Note: the PDK is modified. The flow below ran on IHP SG13G2 with a modified .lib file, in which the cells' delays, pin capacitances and power were randomly rescaled. The results are therefore not those of the original IHP SG13G2. The other PDK files (.lef, .gds, wire RC) are unchanged.

## src/rtl/port_alloc_stage.sv

```systemverilog
// rtl/port_alloc_stage.sv - BLESS-MC registered port allocation ahead of the 4x4 crossbar
// Priority-ordered greedy allocation of free output ports, plus saturating event counters.
module port_alloc_stage #(
  parameter int DATA_W  = 64,
  parameter int PPV_LSB = 0,
  parameter int RANK_W  = 2,
  parameter int CNT_W   = 16
) (
  input  logic              clk,
  input  logic              rst_n,
  input  logic [DATA_W-1:0] in_0,
  input  logic [DATA_W-1:0] in_1,
  input  logic [DATA_W-1:0] in_2,
  input  logic [DATA_W-1:0] in_3,
  input  logic [RANK_W-1:0] rank_in_0,
  input  logic [RANK_W-1:0] rank_in_1,
  input  logic [RANK_W-1:0] rank_in_2,
  input  logic [RANK_W-1:0] rank_in_3,
  output logic [DATA_W-1:0] out_0,
  output logic [DATA_W-1:0] out_1,
  output logic [DATA_W-1:0] out_2,
  output logic [DATA_W-1:0] out_3,
  output logic [RANK_W-1:0] rank_out_0,
  output logic [RANK_W-1:0] rank_out_1,
  output logic [RANK_W-1:0] rank_out_2,
  output logic [RANK_W-1:0] rank_out_3,
  input  logic              stat_clr,
  output logic [CNT_W-1:0]  defl_cnt,
  output logic [CNT_W-1:0]  mc_trunc_cnt
);

  logic [DATA_W-1:0] flit_in [4];
  logic [RANK_W-1:0] rank_in [4];
  logic [DATA_W-1:0] flit_d  [4];
  logic [DATA_W-1:0] flit_q  [4];
  logic [RANK_W-1:0] rank_q  [4];
  logic [3:0]        vld;
  logic [2:0]        defl_n;
  logic [2:0]        trunc_n;
  logic [CNT_W-1:0]  defl_q;
  logic [CNT_W-1:0]  trunc_q;

  assign flit_in[0] = in_0;
  assign flit_in[1] = in_1;
  assign flit_in[2] = in_2;
  assign flit_in[3] = in_3;
  assign rank_in[0] = rank_in_0;
  assign rank_in[1] = rank_in_1;
  assign rank_in[2] = rank_in_2;
  assign rank_in[3] = rank_in_3;

  always_comb begin
    for (int k = 0; k < 4; k++) begin
      vld[k] = flit_in[k][DATA_W-1];
    end
  end

  function automatic logic [2:0] popcnt4(input logic [3:0] v);
    logic [2:0] c;
    c = 3'd0;
    for (int i = 0; i < 4; i++) begin
      c = c + {2'b00, v[i]};
    end
    return c;
  endfunction

  function automatic logic [3:0] lowest_n(input logic [3:0] v, input logic [2:0] n);
    logic [3:0] r;
    logic [2:0] taken;
    r     = 4'b0000;
    taken = 3'd0;
    for (int i = 0; i < 4; i++) begin
      if (v[i] && (taken < n)) begin
        r[i]  = 1'b1;
        taken = taken + 3'd1;
      end
    end
    return r;
  endfunction

  function automatic logic [CNT_W-1:0] sat_add(input logic [CNT_W-1:0] c, input logic [2:0] n);
    logic [CNT_W:0] s;
    s = {1'b0, c} + {{(CNT_W-2){1'b0}}, n};
    return s[CNT_W] ? {CNT_W{1'b1}} : s[CNT_W-1:0];
  endfunction

  // Budget reserves one port for every valid flit further down the priority order,
  // which is what guarantees each valid flit at least one port.
  always_comb begin
    logic [3:0] free;
    logic [3:0] ppv;
    logic [3:0] req;
    logic [3:0] apv;
    logic [2:0] later;
    logic [2:0] budget;
    free    = 4'b1111;
    defl_n  = 3'd0;
    trunc_n = 3'd0;
    for (int k = 0; k < 4; k++) begin
      flit_d[k] = flit_in[k];
      ppv       = flit_in[k][PPV_LSB +: 4];
      req       = ppv & free;
      apv       = 4'b0000;
      later     = 3'd0;
      budget    = 3'd0;
      for (int j = 0; j < 4; j++) begin
        if (j > k) later = later + {2'b00, vld[j]};
      end
      if (vld[k]) begin
        budget = popcnt4(free) - later;
        if (req != 4'b0000) begin
          apv = lowest_n(req, budget);
          if ((popcnt4(req) > budget) && (popcnt4(ppv) > 3'd1)) trunc_n = trunc_n + 3'd1;
        end else begin
          apv    = lowest_n(free, 3'd1);
          defl_n = defl_n + 3'd1;
        end
        free = free & ~apv;
      end
      flit_d[k][PPV_LSB +: 4] = apv;
    end
  end

  always_ff @(posedge clk or negedge rst_n) begin
    if (!rst_n) begin
      for (int k = 0; k < 4; k++) begin
        flit_q[k] <= '0;
        rank_q[k] <= '0;
      end
      defl_q  <= '0;
      trunc_q <= '0;
    end else begin
      for (int k = 0; k < 4; k++) begin
        flit_q[k] <= flit_d[k];
        rank_q[k] <= rank_in[k];
      end
      if (stat_clr) begin
        defl_q  <= '0;
        trunc_q <= '0;
      end else begin
        defl_q  <= sat_add(defl_q, defl_n);
        trunc_q <= sat_add(trunc_q, trunc_n);
      end
    end
  end

  assign out_0        = flit_q[0];
  assign out_1        = flit_q[1];
  assign out_2        = flit_q[2];
  assign out_3        = flit_q[3];
  assign rank_out_0   = rank_q[0];
  assign rank_out_1   = rank_q[1];
  assign rank_out_2   = rank_q[2];
  assign rank_out_3   = rank_q[3];
  assign defl_cnt     = defl_q;
  assign mc_trunc_cnt = trunc_q;

endmodule
```

## config.mk

```make
export PLATFORM = ihp-sg13g2
export DESIGN_NAME = port_alloc_stage
export DESIGN_NICKNAME = d
export VERILOG_FILES = /design/src/rtl/port_alloc_stage.sv
export SDC_FILE = /design/constraint.sdc
export NUM_CORES = 1
export LEC_CHECK = 0
export BUFFER_PORTS_ARGS = -buffer_cell sg13g2_buf_2
export CORE_ASPECT_RATIO = 1.75
export CORE_MARGIN = 20
export CORE_UTILIZATION = 50
export CTS_CLUSTER_DIAMETER = 50
export CTS_CLUSTER_SIZE = 8
export DETAILED_ROUTE_END_ITERATION = 12
export LIB_FILES = /design/modified/sg13g2_stdcell_typ_1p20V_25C.lib
export PLACE_DENSITY = 0.84
export SYNTH_ARGS = -nofsm -noshare
export SYNTH_HDL_FRONTEND = slang
export SYNTH_SLANG_ARGS = --single-unit
```

## constraint.sdc

```tcl
create_clock -name clk -period 10.6 [get_ports clk]
set_clock_uncertainty 0.15 [all_clocks]
set_input_delay 3.18 -clock clk [delete_from_list [all_inputs] [get_ports clk]]
set_output_delay 3.18 -clock clk [all_outputs]
set_load 0.01 [all_outputs]
```

## ihp-sg13g2_excerpts/config.mk

```make
# Excerpt of ihp-sg13g2/config.mk
# A value set with ?= is a default, which the design's own settings replace.
export DONT_USE_CELLS += \
sg13g2_lgcp_1 \
sg13g2_sighold \
sg13g2_slgcp_1 \
sg13g2_dfrbp_2
export IO_PLACER_V ?= Metal2
export IO_PLACER_H ?= Metal3
export CORE_MARGIN ?= 17.5
export PLACE_DENSITY ?= 0.65
export MIN_ROUTING_LAYER    ?= Metal2
export MAX_ROUTING_LAYER    ?= Metal5
```

## ihp-sg13g2_excerpts/tech.lef

```lef
# Excerpt of ihp-sg13g2/lef/sg13g2_tech.lef
LAYER Metal2
  TYPE ROUTING ;
  DIRECTION VERTICAL ;
  PITCH 0.48 ;
  WIDTH 0.20 ;
END Metal2
LAYER Metal3
  TYPE ROUTING ;
  DIRECTION HORIZONTAL ;
  PITCH 0.42 ;
  WIDTH 0.20 ;
END Metal3
LAYER Metal4
  TYPE ROUTING ;
  DIRECTION VERTICAL ;
  PITCH 0.48 ;
  WIDTH 0.20 ;
END Metal4
LAYER Metal5
  TYPE ROUTING ;
  DIRECTION HORIZONTAL ;
  PITCH 0.42 ;
  WIDTH 0.20 ;
END Metal5
# Excerpt of ihp-sg13g2/lef/sg13g2_stdcell.lef
SITE CoreSite
  CLASS CORE ;
  SIZE 0.48 BY 3.78 ;
END CoreSite
```

## ihp-sg13g2_excerpts/setRC.tcl

```tcl
# Excerpt of ihp-sg13g2/setRC.tcl
# kohm/um and pF/um, for estimates until the routed wires are extracted.
set_layer_rc -layer Metal2 -resistance 2.53519E-03 -capacitance 1.69121E-04
set_layer_rc -layer Metal3 -resistance 1.54329E-03 -capacitance 1.82832E-04
set_layer_rc -layer Metal4 -resistance 6.31424E-04 -capacitance 1.66454E-04
set_layer_rc -layer Metal5 -resistance 6.84051E-04 -capacitance 8.57431E-05
set_wire_rc -signal -resistance 2.07259E-03 -capacitance 1.73072E-04
set_wire_rc -clock -resistance 2.48603E-03 -capacitance 1.44812E-04
```

## ihp-sg13g2_excerpts/modified/cells.lib

```liberty
/* modified .lib (not the original values) */
/* An excerpt, not the whole library; the values are the modified ones that the flow read. Cells:
   for some kinds of gate, the type with the most instances after synthesis of the first run. Some
   cells of the worst setup path after layout of the first run are included. Some of that path's
   arcs have their delay table, with only the index points near the path's slews and loads. Where
   several tables fit an arc's edges, the slowest sets its delay; tables that set no delay on this
   path are left out. Further tables are examples, with their first few index points only. Other
   cells, attributes and tables are omitted. */
/* /design/modified/sg13g2_stdcell_typ_1p20V_25C.lib (modified) */
library (sg13g2_stdcell_typ_1p20V_25C) {
  delay_model : table_lookup;
  capacitive_load_unit (1,pf);
  leakage_power_unit : "1pW";
  time_unit : "1ns";
  voltage_unit : "1V";
  input_threshold_pct_fall : 50;
  input_threshold_pct_rise : 50;
  nom_voltage : 1.2;
  output_threshold_pct_fall : 50;
  output_threshold_pct_rise : 50;
  slew_lower_threshold_pct_fall : 20;
  slew_lower_threshold_pct_rise : 20;
  slew_upper_threshold_pct_fall : 80;
  slew_upper_threshold_pct_rise : 80;
  power_lut_template (POWER_7x7ds1) {
    variable_1 : input_transition_time;
    variable_2 : total_output_net_capacitance;
  }
  lu_table_template (TIMING_DELAY_7x7ds1) {
    variable_1 : input_net_transition;
    variable_2 : total_output_net_capacitance;
  }
  power_lut_template (passive_POWER_7x1ds1) {
    variable_1 : input_transition_time;
  }
  cell (sg13g2_a21oi_1) {
    area : 9.072;
    cell_leakage_power : 226.664;
    pin (Y) {
      direction : "output";
      function : "!((A1*A2)+B1)";
      internal_power () {
        related_pin : "B1";
        rise_power (POWER_7x7ds1) {
          index_1 ("0.0186, 0.0966");
          index_2 ("0.001, 0.0234");
          values ( \
            "0.00143311, 0.00171904", \
            "0.00139512, 0.00156001" \
          );
        }
      }
    }
    pin (A1) {
      direction : "input";
      capacitance : 0.00247141;
      rise_capacitance : 0.00244845;
      fall_capacitance : 0.00249437;
    }
    pin (A2) {
      direction : "input";
      capacitance : 0.00250058;
      rise_capacitance : 0.00253857;
      fall_capacitance : 0.00246259;
    }
    pin (B1) {
      direction : "input";
      capacitance : 0.0023602;
      rise_capacitance : 0.00241802;
      fall_capacitance : 0.00230239;
    }
  }
  cell (sg13g2_a221oi_1) {
    area : 14.5152;
    pin (Y) {
      direction : "output";
      function : "!((A1*A2)+(B1*B2)+C1)";
      timing () {
        related_pin : "A1";
        timing_sense : negative_unate;
        timing_type : combinational;
        when : "(A2 * B1 * !B2 * !C1)";
        cell_rise (TIMING_DELAY_7x7ds1) {
          index_1 ("0.0186, 0.0966, 0.174");
          index_2 ("0.0234, 0.039");
          values ( \
            "0.341159, 0.493862", \
            "0.374958, 0.528041", \
            "0.400436, 0.553844" \
          );
        }
      }
    }
    pin (A1) {
      direction : "input";
      capacitance : 0.00243257;
      rise_capacitance : 0.00241182;
      fall_capacitance : 0.00245332;
    }
    pin (A2) {
      direction : "input";
      capacitance : 0.00246203;
      rise_capacitance : 0.00250162;
      fall_capacitance : 0.00242244;
    }
    pin (B1) {
      direction : "input";
      capacitance : 0.00239811;
      rise_capacitance : 0.00239129;
      fall_capacitance : 0.00240494;
    }
    pin (B2) {
      direction : "input";
      capacitance : 0.00247688;
      rise_capacitance : 0.0025299;
      fall_capacitance : 0.00242387;
    }
    pin (C1) {
      direction : "input";
      capacitance : 0.00234184;
      rise_capacitance : 0.00240536;
      fall_capacitance : 0.00227831;
    }
  }
  cell (sg13g2_and2_1) {
    area : 9.072;
    cell_leakage_power : 304.118;
    pin (X) {
      direction : "output";
      function : "(A*B)";
      timing () {
        related_pin : "A";
        timing_sense : positive_unate;
        timing_type : combinational;
        cell_rise (TIMING_DELAY_7x7ds1) {
          index_1 ("0.0186, 0.0966");
          index_2 ("0.001, 0.0234, 0.039");
          values ( \
            "0.0762421, 0.155344, 0.205603", \
            "0.11326, 0.193482, 0.243653" \
          );
        }
      }
    }
    pin (A) {
      direction : "input";
      capacitance : 0.00200862;
      rise_capacitance : 0.00201005;
      fall_capacitance : 0.00200718;
    }
    pin (B) {
      direction : "input";
      capacitance : 0.00200353;
      rise_capacitance : 0.00204571;
      fall_capacitance : 0.00196136;
    }
  }
  cell (sg13g2_buf_1) {
    area : 7.2576;
    cell_leakage_power : 196.364;
    pin (X) {
      direction : "output";
      function : "A";
    }
    pin (A) {
      direction : "input";
      capacitance : 0.00199178;
      rise_capacitance : 0.0020176;
      fall_capacitance : 0.00196596;
    }
  }
  cell (sg13g2_buf_2) {
    area : 9.072;
    pin (X) {
      direction : "output";
      function : "A";
      timing () {
        related_pin : "A";
        timing_sense : positive_unate;
        timing_type : combinational;
        cell_fall (TIMING_DELAY_7x7ds1) {
          index_1 ("0.0186, 0.0966, 0.174");
          index_2 ("0.001, 0.0468, 0.078");
          values ( \
            "0.0842458, 0.169144, 0.217634", \
            "0.134314, 0.221006, 0.269613", \
            "0.167231, 0.256552, 0.305371" \
          );
        }
      }
    }
    pin (A) {
      direction : "input";
      capacitance : 0.00230495;
      rise_capacitance : 0.00234344;
      fall_capacitance : 0.00226646;
    }
  }
  cell (sg13g2_dfrbpq_1) {
    area : 48.9888;
    cell_leakage_power : 832.141;
    pin (Q) {
      direction : "output";
      function : "IQ";
      timing () {
        related_pin : "CLK";
        timing_sense : non_unate;
        timing_type : rising_edge;
        cell_rise (TIMING_DELAY_7x7ds1) {
          index_1 ("0.0186, 0.0966, 0.174");
          index_2 ("0.001, 0.0234");
          values ( \
            "0.214147, 0.303532", \
            "0.26562, 0.355792", \
            "0.300786, 0.390793" \
          );
        }
      }
    }
    pin (CLK) {
      direction : "input";
      capacitance : 0.00265889;
      rise_capacitance : 0.00285058;
      fall_capacitance : 0.00243526;
      internal_power () {
        rise_power (passive_POWER_7x1ds1) {
          index_1 ("0.0186, 0.0966, 0.174");
          values ( \
            "0.0108259, 0.0104473, 0.0104732" \
          );
        }
      }
    }
    pin (D) {
      direction : "input";
      capacitance : 0.00136284;
      rise_capacitance : 0.00135315;
      fall_capacitance : 0.00137253;
    }
    pin (RESET_B) {
      direction : "input";
      capacitance : 0.00488319;
      rise_capacitance : 0.00489273;
      fall_capacitance : 0.00487524;
    }
    ff (IQ,IQN) {
      clear : "RESET_B'";
      clocked_on : "CLK";
      next_state : "D";
    }
  }
  cell (sg13g2_inv_1) {
    area : 5.4432;
    cell_leakage_power : 128.527;
    pin (Y) {
      direction : "output";
      function : "!(A)";
      timing () {
        related_pin : "A";
        timing_sense : negative_unate;
        timing_type : combinational;
        cell_rise (TIMING_DELAY_7x7ds1) {
          index_1 ("0.0186, 0.0966, 0.174");
          index_2 ("0.001, 0.0234, 0.039");
          values ( \
            "0.034343, 0.141778, 0.213989", \
            "0.0665218, 0.212723, 0.287811", \
            "0.082597, 0.26892, 0.352766" \
          );
        }
      }
    }
    pin (A) {
      direction : "input";
      capacitance : 0.0028101;
      rise_capacitance : 0.00286082;
      fall_capacitance : 0.0027594;
    }
  }
  cell (sg13g2_mux2_1) {
    area : 18.144;
    cell_leakage_power : 532.092;
    pin (X) {
      direction : "output";
      function : "(!S*A0)+(S*A1)";
      timing () {
        related_pin : "A0";
        timing_sense : positive_unate;
        timing_type : combinational;
        cell_rise (TIMING_DELAY_7x7ds1) {
          index_1 ("0.0186, 0.0966");
          index_2 ("0.001, 0.0234, 0.039");
          values ( \
            "0.147749, 0.279819, 0.362833", \
            "0.214164, 0.346856, 0.430052" \
          );
        }
      }
    }
    pin (A0) {
      direction : "input";
      capacitance : 0.00211322;
      rise_capacitance : 0.00214549;
      fall_capacitance : 0.00208094;
    }
    pin (A1) {
      direction : "input";
      capacitance : 0.0021923;
      rise_capacitance : 0.00222444;
      fall_capacitance : 0.00216016;
    }
    pin (S) {
      direction : "input";
      capacitance : 0.00383824;
      rise_capacitance : 0.00387341;
      fall_capacitance : 0.00380306;
    }
  }
  cell (sg13g2_nand2_1) {
    area : 7.2576;
    cell_leakage_power : 160.866;
    pin (Y) {
      direction : "output";
      function : "!(A*B)";
    }
    pin (A) {
      direction : "input";
      capacitance : 0.00268391;
      rise_capacitance : 0.00272271;
      fall_capacitance : 0.00264512;
    }
    pin (B) {
      direction : "input";
      capacitance : 0.00276965;
      rise_capacitance : 0.00287931;
      fall_capacitance : 0.00265999;
    }
  }
  cell (sg13g2_nand4_1) {
    area : 10.8864;
    pin (Y) {
      direction : "output";
      function : "!(A*B*C*D)";
      timing () {
        related_pin : "B";
        timing_sense : negative_unate;
        timing_type : combinational;
        cell_rise (TIMING_DELAY_7x7ds1) {
          index_1 ("0.0966, 0.174");
          index_2 ("0.001, 0.0234, 0.039");
          values ( \
            "0.0766554, 0.17686, 0.233684", \
            "0.0970536, 0.222049, 0.284699" \
          );
        }
      }
    }
    pin (A) {
      direction : "input";
      capacitance : 0.00267006;
      rise_capacitance : 0.0026993;
      fall_capacitance : 0.00264081;
    }
    pin (B) {
      direction : "input";
      capacitance : 0.00279962;
      rise_capacitance : 0.00288949;
      fall_capacitance : 0.00270973;
    }
    pin (C) {
      direction : "input";
      capacitance : 0.00281704;
      rise_capacitance : 0.00291873;
      fall_capacitance : 0.00271534;
    }
    pin (D) {
      direction : "input";
      capacitance : 0.00278939;
      rise_capacitance : 0.00290278;
      fall_capacitance : 0.002676;
    }
  }
  cell (sg13g2_nor2_1) {
    area : 7.2576;
    cell_leakage_power : 112.776;
    pin (Y) {
      direction : "output";
      function : "!(A+B)";
      timing () {
        related_pin : "A";
        timing_sense : negative_unate;
        timing_type : combinational;
        cell_rise (TIMING_DELAY_7x7ds1) {
          index_1 ("0.0186, 0.0966, 0.174");
          index_2 ("0.001, 0.0234");
          values ( \
            "0.0528544, 0.217875", \
            "0.0826694, 0.25709", \
            "0.0988697, 0.291307" \
          );
        }
      }
    }
    pin (A) {
      direction : "input";
      capacitance : 0.0031319;
      rise_capacitance : 0.00310255;
      fall_capacitance : 0.00316126;
    }
    pin (B) {
      direction : "input";
      capacitance : 0.00300663;
      rise_capacitance : 0.00308255;
      fall_capacitance : 0.0029307;
    }
  }
  cell (sg13g2_o21ai_1) {
    area : 9.072;
    cell_leakage_power : 136.771;
    pin (Y) {
      direction : "output";
      function : "!((A1+A2)*B1)";
      timing () {
        related_pin : "A2";
        timing_sense : negative_unate;
        timing_type : combinational;
        cell_fall (TIMING_DELAY_7x7ds1) {
          index_1 ("0.3294, 0.6408");
          index_2 ("0.001, 0.0234, 0.039");
          values ( \
            "0.126423, 0.341893, 0.448708", \
            "0.148267, 0.440203, 0.571332" \
          );
        }
      }
      internal_power () {
        related_pin : "B1";
        rise_power (POWER_7x7ds1) {
          index_1 ("0.0186, 0.0966");
          index_2 ("0.001, 0.0234");
          values ( \
            "0.00144996, 0.00188966", \
            "0.00131865, 0.00168758" \
          );
        }
      }
    }
    pin (A1) {
      direction : "input";
      capacitance : 0.00306811;
      rise_capacitance : 0.0031524;
      fall_capacitance : 0.00298382;
    }
    pin (A2) {
      direction : "input";
      capacitance : 0.00303995;
      rise_capacitance : 0.00321006;
      fall_capacitance : 0.00286983;
    }
    pin (B1) {
      direction : "input";
      capacitance : 0.00292076;
      rise_capacitance : 0.00300265;
      fall_capacitance : 0.00283887;
    }
  }
  cell (sg13g2_or4_1) {
    area : 14.5152;
    cell_leakage_power : 238.289;
    pin (X) {
      direction : "output";
      function : "(A+B+C+D)";
      timing () {
        related_pin : "B";
        timing_sense : positive_unate;
        timing_type : combinational;
        cell_fall (TIMING_DELAY_7x7ds1) {
          index_1 ("0.0186, 0.0966");
          index_2 ("0.001, 0.0234");
          values ( \
            "0.235723, 0.348735", \
            "0.270206, 0.383423" \
          );
        }
      }
    }
    pin (A) {
      direction : "input";
      capacitance : 0.00212204;
      rise_capacitance : 0.00213284;
      fall_capacitance : 0.00211124;
    }
    pin (B) {
      direction : "input";
      capacitance : 0.00204766;
      rise_capacitance : 0.00207645;
      fall_capacitance : 0.00201889;
    }
    pin (C) {
      direction : "input";
      capacitance : 0.0020208;
      rise_capacitance : 0.0020626;
      fall_capacitance : 0.001979;
    }
    pin (D) {
      direction : "input";
      capacitance : 0.00195348;
      rise_capacitance : 0.00203899;
      fall_capacitance : 0.00186797;
    }
  }
  cell (sg13g2_xnor2_1) {
    area : 14.5152;
    cell_leakage_power : 432.383;
    pin (Y) {
      direction : "output";
      function : "!(A^B)";
      timing () {
        related_pin : "B";
        timing_sense : non_unate;
        timing_type : combinational;
        cell_fall (TIMING_DELAY_7x7ds1) {
          index_1 ("0.174, 0.3294, 0.6408");
          index_2 ("0.001, 0.0234, 0.039");
          values ( \
            "0.114986, 0.282461, 0.376159", \
            "0.143109, 0.35332, 0.458468", \
            "0.176077, 0.463182, 0.5928" \
          );
        }
      }
    }
    pin (A) {
      direction : "input";
      capacitance : 0.00449743;
      rise_capacitance : 0.00452398;
      fall_capacitance : 0.00447088;
    }
    pin (B) {
      direction : "input";
      capacitance : 0.00407065;
      rise_capacitance : 0.00408769;
      fall_capacitance : 0.00405361;
    }
  }
}
```

Results with the modified .lib:
### Cells and area after synthesis of the first run, for the excerpt's cell types

Instances and area:

| cell type | number | total area (µm²) |
|---|---|---|
| dfrbpq_1 | 296 | 14500.7 |
| a21oi_1 | 77 | 698.5 |
| o21ai_1 | 63 | 571.5 |
| nand2_1 | 58 | 420.9 |
| nor2_1 | 57 | 413.7 |
| buf_1 | 34 | 246.8 |
| a221oi_1 | 30 | 435.5 |
| xnor2_1 | 27 | 391.9 |
| inv_1 | 27 | 147.0 |
| and2_1 | 25 | 226.8 |
| nand4_1 | 22 | 239.5 |
| buf_2 | 17 | 154.2 |
| or4_1 | 11 | 159.7 |
| mux2_1 | 3 | 54.4 |
| other types (24) | 240 | 2871.7 |
| all cells | 987 | 21532.8 |

### Worst setup path after layout of the first run, arc by arc

With extracted wires. A load is pins plus wire; the timer also models wire resistance, so a delay can differ from the table's value at that load.

| launch | value |
|---|---|
| path type | input -> register |
| input arrival | 3.1800 ns |

Arc by arc:

| cell type | timing arc | edges | input wire delay (ns) | input slew (ns) | load (pF) | arc delay (ns) | output arrival (ns) |
|---|---|---|---|---|---|---|---|
| buf_2 | A->X | fall->fall | 0.0000 | 0.0001 | 0.0304 | 0.1262 | 3.3062 |
| buf_1 | A->X | fall->fall | 0.0007 | 0.0801 | 0.0227 | 0.1834 | 3.4903 |
| or2_1 | B->X | fall->fall | 0.0003 | 0.1079 | 0.0099 | 0.1917 | 3.6823 |
| a221oi_1 | A1->Y | fall->rise | 0.0001 | 0.0625 | 0.0242 | 0.3674 | 4.0498 |
| o21ai_1 | A2->Y | rise->fall | 0.0004 | 0.3938 | 0.0379 | 0.4657 | 4.5158 |
| a21oi_2 | B1->Y | fall->rise | 0.0005 | 0.3741 | 0.0178 | 0.2042 | 4.7205 |
| o21ai_1 | A1->Y | rise->fall | 0.0002 | 0.1621 | 0.0062 | 0.1595 | 4.8802 |
| buf_1 | A->X | fall->fall | 0.0000 | 0.0966 | 0.0325 | 0.2240 | 5.1043 |
| nand4_1 | B->Y | fall->rise | 0.0005 | 0.1470 | 0.0048 | 0.1098 | 5.2145 |
| nand3_1 | B->Y | rise->fall | 0.0001 | 0.1022 | 0.0129 | 0.2018 | 5.4164 |
| a221oi_1 | A1->Y | fall->rise | 0.0002 | 0.1724 | 0.0284 | 0.4489 | 5.8655 |
| a21o_1 | A1->X | rise->rise | 0.0003 | 0.4500 | 0.0192 | 0.2896 | 6.1554 |
| buf_1 | A->X | rise->rise | 0.0003 | 0.1054 | 0.0269 | 0.2226 | 6.3783 |
| or4_1 | A->X | rise->rise | 0.0004 | 0.1599 | 0.0042 | 0.1886 | 6.5673 |
| o21ai_1 | B1->Y | rise->fall | 0.0000 | 0.0500 | 0.0026 | 0.0650 | 6.6323 |
| or4_1 | B->X | fall->fall | 0.0000 | 0.0865 | 0.0166 | 0.3446 | 6.9769 |
| a21o_2 | A1->X | fall->fall | 0.0001 | 0.1131 | 0.0174 | 0.1989 | 7.1760 |
| o21ai_1 | A2->Y | fall->rise | 0.0002 | 0.0563 | 0.0358 | 0.4461 | 7.6223 |
| xnor2_1 | B->Y | rise->fall | 0.0001 | 0.5224 | 0.0115 | 0.2839 | 7.9063 |
| o21ai_1 | A2->Y | fall->rise | 0.0002 | 0.1885 | 0.0089 | 0.2451 | 8.1517 |

| end of the path | value |
|---|---|
| arrival time | 8.1519 ns |
| required time | 10.6609 ns |
| path slack | 2.5090 ns |

Results with the modified .lib:
==> impl_metrics.toml, run 1 <==
[worst_hold_path]
min_path_type = "reg -> reg"

[sta]
slew_viol_final = 0
slew_headroom_pct = 70.6
setup_ws_ps = 2510
max_slew.worst_pin.slew_ps = 736
period_share_pct = 76.3
rsz0062_at_grt = "no"
tns_ps = 0
hold_viol = 0
max_freq_mhz = 124
setup-violations-final = 0
drv_fanout = 0
finalCriticalPeriod_ps = 8090

[worst_setup_path]
cpPeakStageDelay_ps = 470
r2r_setup_slack_ps = 8220
critPathKind = "in -> reg"
cp.arrival_ps = 8150
cp_slowest_cell = "o21ai_1"
start_kind = "primary input"
cp.required_ps = 10660
cpMostUsedCell = "o21ai_1"
worstPathCellList = "buf_2 -> buf_1 -> or2_1 -> a221oi_1 -> o21ai_1 -> a21oi_2 -> o21ai_1 -> buf_1 -> nand4_1 -> nand3_1 -> a221oi_1 -> a21o_1 -> buf_1 -> or4_1 -> o21ai_1 -> or4_1 -> a21o_2 -> o21ai_1 -> xnor2_1 -> o21ai_1"
cp_max_fo = 8
cp-end-kind = "flop"

[cts]
clk_pin_slew_ps = 40
cts_buffers = 48
cts_hold_buf = 0
cts_sinks = 296
cts_resized = 0
cts_root_buf = "buf_8"
cts_setup_buffers = 0
cts_max_level = 3
tritoncts = "done"
cts_buffer_depth = 3
clock_latency_ps = 450

[place]
pre_cts_ws_ps = 2360
portBuffers = 562
dpl_cell_area_um2 = 26400
post-dp-hpwl_um = 55800
gp_congestion = 0.693

[global_routing]
grt.busiest_layer = "Metal2"
antenna_found_initial = 0
grt_util_metal3_pct = 22.0
grt_overflow = 0
metal2_usage_pct = 38.2
grt_max_degree = 9
grt_pass1_wl_um = 98200
grt_pass1_vias = 10100
use_metal4_pct = 1.02
track_usage_pct = 14.8

[logic_synthesis]
synth_flop_cell = "dfrbpq_1"
ys_warn_count = 1
yosysUniqueCellTypes = 38
synth_area_um2 = 21500
syn_inst = 987
synth.net_count = 1254
synth-seq-cells = 296
avgSynthCellArea_um2 = 21.8
ys_seq_area_share_pct = 67.3

[route]
metal2_length_um = 35700
drt-wirelength-per-cell_um = 44.4
antenna_left = 0
metal3WireLength_um = 31700
drtPass1Iterations = 5
first_iter_violations = 962
drc = 0
detail_route.vias_per_cell = 6.81
routed-wl-metal4_um = 4410
drt-total-wl_um = 71800
vias = 11000

[pwr]
ir_worst_vdd_mv = 0.874
p_leak_nw = 2070
total_power_mw = 2.78
powerDensity_nw_per_um2 = 97.4

[floorplanning]
taps = 0
die_w_um = 197
die-area_um2 = 61900
core_um2 = 42000
die_h_um = 315
io_pins = 563
start_util_pct = 51.3
fp-row-count = 71

[final_layout]
final_area_um2 = 28500
syn2layout_area_growth_pct = 32.5
post-route-util_pct = 67.9
antenna_cells = 0
final_nets = 1881
drive_gt1_share_pct = 39.7

[flow_run]
max_cap_viol_count = 0

[status]
status = "finished clean"
[cell type report]
cell class	count	area [µm²]
clock buffer	50	2070
clock inverter	4	34.5
fill	1710	13500
inverter	31	180
multi-input combinational	585	5990
sequential	296	14500
timing repair buffer	652	5750
[path summary, 6_finish.rpt]
path	startpoint	to	cells after the start
setup / recovery	in_1[63]	mc_trunc_cnt[9]	20
hold / removal	defl_cnt[10]	defl_cnt[10]	2
setup reg to reg	mc_trunc_cnt[4]	mc_trunc_cnt[8]	8
hold reg to reg	defl_cnt[10]	defl_cnt[10]	2
max in group asynchronous	rst_n	out_1[40]	7
min in group asynchronous	rst_n	out_1[8]	1
[cell families after synthesis]
logic type	count (synthesis)	synth area share, %
AND/OR/NAND/NOR	327	14.4
flip-flops	296	67.3
AO/OA/AOI/OAI	223	11.0
buffers and inverters	106	4.84
XOR/XNOR	32	2.16
multiplexers	3	0.253
[layer usage]
metal / part of all wire (%) / vias up
Metal1: - / 4959
Metal2: 50 / 5372
Metal3: 44 / 674
Metal4: 6.1 / 8
Metal5: 0.053 / -
[state kept, by name, summed over array words and instances, names as in the netlist]
| signal | flops |
|---|---|
| defl_cnt | 16 |
| mc_trunc_cnt | 16 |
| out_0 | 64 |
| out_1 | 64 |
| out_2 | 64 |
| out_3 | 64 |
| rank_out_0 | 2 |
| rank_out_1 | 2 |
| rank_out_2 | 2 |
| rank_out_3 | 2 |
[power breakdown]
part / internal (mW) / switching, mW
Combinational: 0.102 / 0.148
Sequential: 1.50 / 0.0148
Clock: 0.696 / 0.312
Total: 2.30 / 0.476
[synthesized netlist by cell type (all sizes together) (8+ instances only)]
library cell / number / area [µm²]
dfrbpq: 296 / 14500
nor2b: 9 / 81.6
nor2: 59 / 435
a21o: 31 / 397
or4: 11 / 160
nand4: 22 / 240
nor3: 34 / 337
and2: 25 / 227
buf: 75 / 862
inv: 31 / 180
a21oi: 85 / 815
and4: 8 / 118
nand2: 59 / 432
a22oi: 14 / 152
and3: 16 / 203
nor4: 14 / 207
xnor2: 27 / 392
a221oi: 30 / 435
nand3: 49 / 445
o21ai: 63 / 572
[stage by stage]
stage / cells / hold WS, ps
after detailed placement: 1564 / 264
after floorplan: 987 / 264
after global placement: 1564 / 241
final: 1618 / 323
after CTS: 1618 / 313
after global routing: 1618 / 336
[worst max-delay path: cells and delay by family]
family	cells	cell delay [ps]
AOI/OAI and AO/OA	10	2900
and+or+nand+nor	5	1030
buffers and inverters	4	750
xor gates and xnor gates	1	280
[cells in the final DEF, fill, tap and decap left out, types with 25 or more instances in the layout]
master / n
buf_2: 562
dfrbpq_1: 296
buf_1: 90
a21oi_1: 77
o21ai_1: 63
nand2_1: 58
nor2_1: 57
nand3_1: 49
buf_16: 41
a221oi_1: 30
nor3_1: 30
a21o_1: 29
inv_1: 28
xnor2_1: 27
and2_1: 25
No activity file was read; power rests on OpenSTA's default activity.
==> inputs of run 2 (changes only) <==
--- a/config.mk
+++ b/config.mk
@@ -8,12 +8,12 @@
 export BUFFER_PORTS_ARGS = -buffer_cell sg13g2_buf_2
 export CORE_ASPECT_RATIO = 1.75
 export CORE_MARGIN = 20
-export CORE_UTILIZATION = 50
+export CORE_UTILIZATION = 44
 export CTS_CLUSTER_DIAMETER = 50
 export CTS_CLUSTER_SIZE = 8
 export DETAILED_ROUTE_END_ITERATION = 12
 export LIB_FILES = /design/modified/sg13g2_stdcell_typ_1p20V_25C.lib
-export PLACE_DENSITY = 0.84
+export PLACE_DENSITY = 0.78
 export SYNTH_ARGS = -nofsm -noshare
 export SYNTH_HDL_FRONTEND = slang
 export SYNTH_SLANG_ARGS = --single-unit
==> constraint.sdc (replaced) <==
create_clock -name clk -period 6.75 [get_ports clk]
set_clock_uncertainty 0.15 [all_clocks]
set_input_delay 2.025 -clock clk [delete_from_list [all_inputs] [get_ports clk]]
set_output_delay 2.025 -clock clk [all_outputs]
set_load 0.01 [all_outputs]
Results with the modified .lib:
==> run 2 against run 1 <==
Compared with the run above: global-route usage decreased by 2.8 points; total power increased by 64%; die area rose by 11%; first-iteration DRC count decreased by 19%; sequential power grew 57%; setup slack lost 2200 ps; count of clock-buffer cells in the layout rose by 3; flip-flop and latch count unchanged; combinational power up 57%; sequential share of layout area down 0.82 points; worst hold slack worse by 39 ps; wire length shrank 8.3%; critical endpoint is now defl_cnt[14]; largest cell class unchanged.
==> impl_metrics.toml, run 2 (synthesis gave the netlist of run 1 again) <==
[status]
status = "finished clean"

[worst_setup_path]
cpPeakStageDelay_ps = 370
r2r_setup_slack_ps = 4380
critPathTopFamily = "compound AO/OA/AOI/OAI gates"
cp-end-kind = "flop"
reg2reg_from = "defl_cnt[1]"
cpMostUsedCell = "o21ai_1"
worstPathCellList = "buf_2 -> buf_1 -> nand2_1 -> o21ai_1 -> or3_1 -> nor3_2 -> o21ai_1 -> and2_1 -> mux2_1 -> a221oi_1 -> buf_1 -> a221oi_1 -> o21ai_1 -> o21ai_1 -> a21o_1 -> or4_1 -> a21oi_2 -> buf_1 -> nand3_1 -> a221oi_1"
cp.required_ps = 6780
r2r_end = "defl_cnt[1]"
start_kind = "primary input"
cp_max_fo = 8
cp_slowest_cell = "o21ai_1"
critPathKind = "in -> reg"
path_buf_inv = 4
r2r_cells = 11
cp.arrival_ps = 6440

[final_layout]
layout_commonest_cell = "buf_2"
antenna_cells = 0
post-route-util_pct = 60.4
final_cell_mix = "buf_2, dfrbpq_1, buf_1"
drive_gt1_share_pct = 39.2
final_nets = 1907
fillers = 2306
syn2layout_area_growth_pct = 34.7
regArea_um2 = 14500
multi_input_area_um2 = 5990
final_area_um2 = 29000

[global_routing]
grt_pass1_wl_um = 90000
grt_max_degree = 9
antenna_found_initial = 0
track_usage_pct = 12.0
grt_pass1_vias = 9988
grt_overflow = 0

[cts]
cts_hold_buf = 0
clk_pin_slew_ps = 30
cts_root_buf = "buf_16"
clock_latency_ps = 380
cts_buffers = 49
cts_max_level = 3
tritoncts = "done"
cts_sinks = 296
cts_buffer_depth = 3
cts_resized = 0

[route]
vias = 10400
metal3WireLength_um = 30000
drt-total-wl_um = 65900
first_iter_violations = 776
detail_route.vias_per_cell = 6.34
routed-wl-metal4_um = 3900
drt-wirelength-per-cell_um = 40.1
drtPass1Iterations = 5
drc = 0
metal2_length_um = 31900
top_layer = "Metal5"
antenna_left = 0

[floorplanning]
die_w_um = 207
fp-row-count = 76
taps = 0
die_h_um = 333
core_um2 = 48000
io_pins = 563
start_util_pct = 44.9
die-area_um2 = 68900

[place]
dpl_cell_area_um2 = 26600
gp_congestion = 0.581
post-dp-hpwl_um = 52800
portBuffers = 562

[pwr]
p_clk_share_pct = 39.0
sequentialPowerShare_pct = 52.4
powerDensity_nw_per_um2 = 157
switchingPower_uw = 756
intPower_mw = 3.79
ir_worst_vdd_mv = 3.35
p_leak_nw = 2710
combPwrFrac_pct = 8.6
p_sw_share_pct = 16.6

[worst_hold_path]
min_path_type = "reg -> reg"
holdPathEnd = "defl_cnt[10]"
worstHoldStart = "defl_cnt[10]"
hold-path-cell-count = 2

[sta]
whs_ps = 284
rsz0062_at_grt = "no"
setup-violations-final = 0
finalCriticalPeriod_ps = 6410
period_share_pct = 95.0
slew_headroom_pct = 76.7
max_slew.worst_pin.slew_ps = 584
slew_viol_final = 0
max_freq_mhz = 156
drv_fanout = 0
tns_ps = 0
hold_viol = 0

[flow_run]
max_cap_viol_count = 0
## run 2: cell count changes in the layout (fill, tap and decap cells not counted)
cell	delta
buf_1	+24
buf_16	+11
buf_2	+1
buf_8	-8
inv_1	-1
inv_2	-1
inv_4	-1
## run 2: cell type report
| type | count | area share (%) |
|---|---|---|
| sequential | 296 | 50.0 |
| clock inverter | 1 | 0.0375 |
| timing repair buffer | 677 | 20.5 |
| clock buffer | 53 | 8.21 |
| multi-input combinational | 585 | 20.7 |
| inverter | 31 | 0.619 |
## run 2: per-stage QoR
stage / setup slack, ps / power, mW / instances
2_1_floorplan: 622 / 2.58 / 987
3_3_place_gp: 320 / 2.77 / 1586
3_5_place_dp: 79.2 / 2.78 / 1586
4_1_cts: 494 / 4.54 / 1640
5_1_grt: 5.08 / 4.65 / 1643
6_report: 338 / 4.55 / 1643
## run 2: power by group through the flow
stage | registers (mW) | logic (mW) | clock network, mW
global route | 2.38 | 0.427 | 1.84
global placement | 2.40 | 0.377 | 0
floorplan | 2.42 | 0.165 | 0
finish | 2.38 | 0.393 | 1.77
detailed placement | 2.40 | 0.384 | 0
CTS | 2.38 | 0.389 | 1.77
## run 2: worst min-delay path, cell delays in order, from the launching register on
cell and delay, ps:
dfrbpq_1 260, a21oi_1 60, nor3_1 60
## run 2: repair_timing
item,4_1_cts,5_1_grt
setup endpoints to repair,0,12
setup buffers,0,3
hold endpoints to repair,0,0
## run 2: how the worst max path moves through the flow
stage,from,end,slack (ps),depth (start not counted)
floorplan,in_1[63],defl_cnt[9],620,26
global placement,in_2[63],defl_cnt[14],320,20
detailed placement,in_2[63],defl_cnt[14],80,20
CTS,in_2[63],defl_cnt[9],490,20
global route,in_1[63],defl_cnt[6],5,21
finish,in_2[63],defl_cnt[14],340,20
## run 2: per-layer routing
metal	vias to the layer above	GRT usage [%]
Metal3	502	18.5
Metal5	-	0
Metal1	5024	-
Metal2	4882	29.8
Metal4	10	1.01
==> inputs of run 3 (changes only) <==
--- a/config.mk
+++ b/config.mk
@@ -5,7 +5,7 @@
 export SDC_FILE = /design/constraint.sdc
 export NUM_CORES = 1
 export LEC_CHECK = 0
-export BUFFER_PORTS_ARGS = -buffer_cell sg13g2_buf_2
+export BUFFER_PORTS_ARGS = -buffer_cell sg13g2_buf_4
 export CORE_ASPECT_RATIO = 1.75
 export CORE_MARGIN = 20
 export CORE_UTILIZATION = 44
Results with the modified .lib:
==> run 3 against run 2 <==
Compared with the run above: final cell count shrank 0.49%; wire length grew 3.2%; critical endpoint unchanged; worst hold slack gained 13 ps; first-iteration DRC count shrank 5.2%; total power grew 1.1%; critical path depth is the same.
==> impl_metrics.toml, run 3 (synthesis gave the netlist of run 1 again) <==
[sta]
slew_viol_final = 0
max_slew.worst_pin.slew_ps = 692
hold_viol = 0
max_freq_mhz = 155
period_share_pct = 95.6
drv_fanout = 0
setup_ws_ps = 299
setup-violations-final = 0
finalCriticalPeriod_ps = 6450
slew_headroom_pct = 72.4
rsz0062_at_grt = "no"
whs_ps = 297
tns_ps = 0

[pwr]
intPower_mw = 3.84
powerDensity_nw_per_um2 = 144
ir_worst_vdd_mv = 3.89
switchingPower_uw = 754
p_sw_share_pct = 16.4
combPwrFrac_pct = 10.3
p_leak_nw = 2480
p_clk_share_pct = 37.8
total_power_mw = 4.60
sequentialPowerShare_pct = 51.9

[worst_setup_path]
critPathKind = "in -> reg"
r2r_end = "defl_cnt[1]"
r2r_setup_slack_ps = 4350
path_buf_inv = 4
cp.depth = 20
cp_slowest_cell = "a221oi_1"
start_kind = "primary input"
critPathTopFamily = "compound AO/OA/AOI/OAI gates"
cp_max_fo = 8
reg2reg_from = "defl_cnt[1]"
cp.required_ps = 6760
cpMostUsedCell = "o21ai_1"
cp.arrival_ps = 6460
worstPathCellList = "buf_4 -> buf_1 -> nand2_1 -> o21ai_1 -> or3_1 -> nor3_2 -> o21ai_1 -> and2_1 -> mux2_1 -> a221oi_1 -> buf_1 -> a221oi_1 -> o21ai_1 -> o21ai_1 -> a21o_1 -> or4_1 -> a21oi_2 -> buf_1 -> nand3_1 -> a221oi_1"
cp-endpoint = "defl_cnt[14]"
r2r_cells = 11
cp-end-kind = "flop"
cpPeakStageDelay_ps = 400
worstSetupStartpoint = "in_1[63]"

[status]
status = "finished clean"

[place]
dpl_cell_area_um2 = 29600
pre_cts_ws_ps = 43.8
portBuffers = 562
placedCellCount = 1580
post-dp-hpwl_um = 55200
gp_congestion = 0.569

[floorplanning]
fp-row-count = 76
die-area_um2 = 68900
start_util_pct = 44.9
io_pins = 563
die_w_um = 207
taps = 0
core_um2 = 48000
die_h_um = 333

[final_layout]
layout_commonest_cell = "buf_4"
regArea_um2 = 14500
syn2layout_area_growth_pct = 48.4
final_nets = 1899
multi_input_area_um2 = 5990
final_cell_mix = "buf_4, dfrbpq_1, buf_1"
fin_cells = 1635
final_area_um2 = 32000
antenna_cells = 0
post-route-util_pct = 66.6
drive_gt1_share_pct = 39.4
fillers = 2100

[route]
first_iter_violations = 736
drt-total-wl_um = 68000
drt-wirelength-per-cell_um = 41.6
vias = 10300
drc = 0
drtPass1Iterations = 7
antenna_left = 0
detail_route.vias_per_cell = 6.30
metal2_length_um = 33200
metal3WireLength_um = 31200
routed-wl-metal4_um = 3440

[cts]
cts_resized = 0
cts_sinks = 296
tritoncts = "done"
cts_max_level = 3
cts_root_buf = "buf_16"
clk_pin_slew_ps = 30
cts_buffer_depth = 3
cts_buffers = 48
clock_latency_ps = 370

[global_routing]
grt_pass1_wl_um = 92400
antenna_found_initial = 1
grt_pass1_vias = 9826
grt_max_degree = 9
track_usage_pct = 12.5
grt_overflow = 0

[worst_hold_path]
min_path_type = "reg -> reg"

[flow_run]
max_cap_viol_count = 0
[run 3: layer usage]
metal / share of wire, % / track usage, %
Metal5: 0.19 / 0
Metal4: 5.1 / 0.593
Metal3: 46 / 19.5
Metal2: 49 / 31.2
[run 3: power groups by stage]
stage / sequential, mW / clock [mW] / combinational (mW)
5_1_grt: 2.39 / 1.80 / 0.507
3_5_place_dp: 2.40 / 0 / 0.464
6_report: 2.38 / 1.74 / 0.472
2_1_floorplan: 2.42 / 0 / 0.165
3_3_place_gp: 2.40 / 0 / 0.456
4_1_cts: 2.38 / 1.74 / 0.469
[run 3: cell type report]
cell class / instances / area share [%]
clock inverters: 1 / 0.0227
inverters: 31 / 0.562
repair buffers: 670 / 28.0
multi-input cells: 585 / 18.7
clock buffers: 52 / 7.31
flip-flops and latches: 296 / 45.4
[run 3: tightest hold or removal path, cell delays in order, from the launching register on]
cell	delay (ps)
dfrbpq_1	270
a21oi_1	70
nor2_1	50
[run 3: worst min-delay path by stage]
stage	startpoint	end	slack, ps	cells after the start
after global routing	mc_trunc_cnt[14]	mc_trunc_cnt[14]	330	2
after global placement	defl_cnt[10]	defl_cnt[10]	260	2
final	mc_trunc_cnt[14]	mc_trunc_cnt[14]	300	2
after floorplan	defl_cnt[10]	defl_cnt[10]	260	2
after CTS	mc_trunc_cnt[14]	mc_trunc_cnt[14]	300	2
after detailed placement	mc_trunc_cnt[14]	mc_trunc_cnt[14]	280	2
[run 3: timing repair]
action	CTS	global route
setup buffers	0	2
endpoints found under the setup margin	0	3
hold buffers	0	0
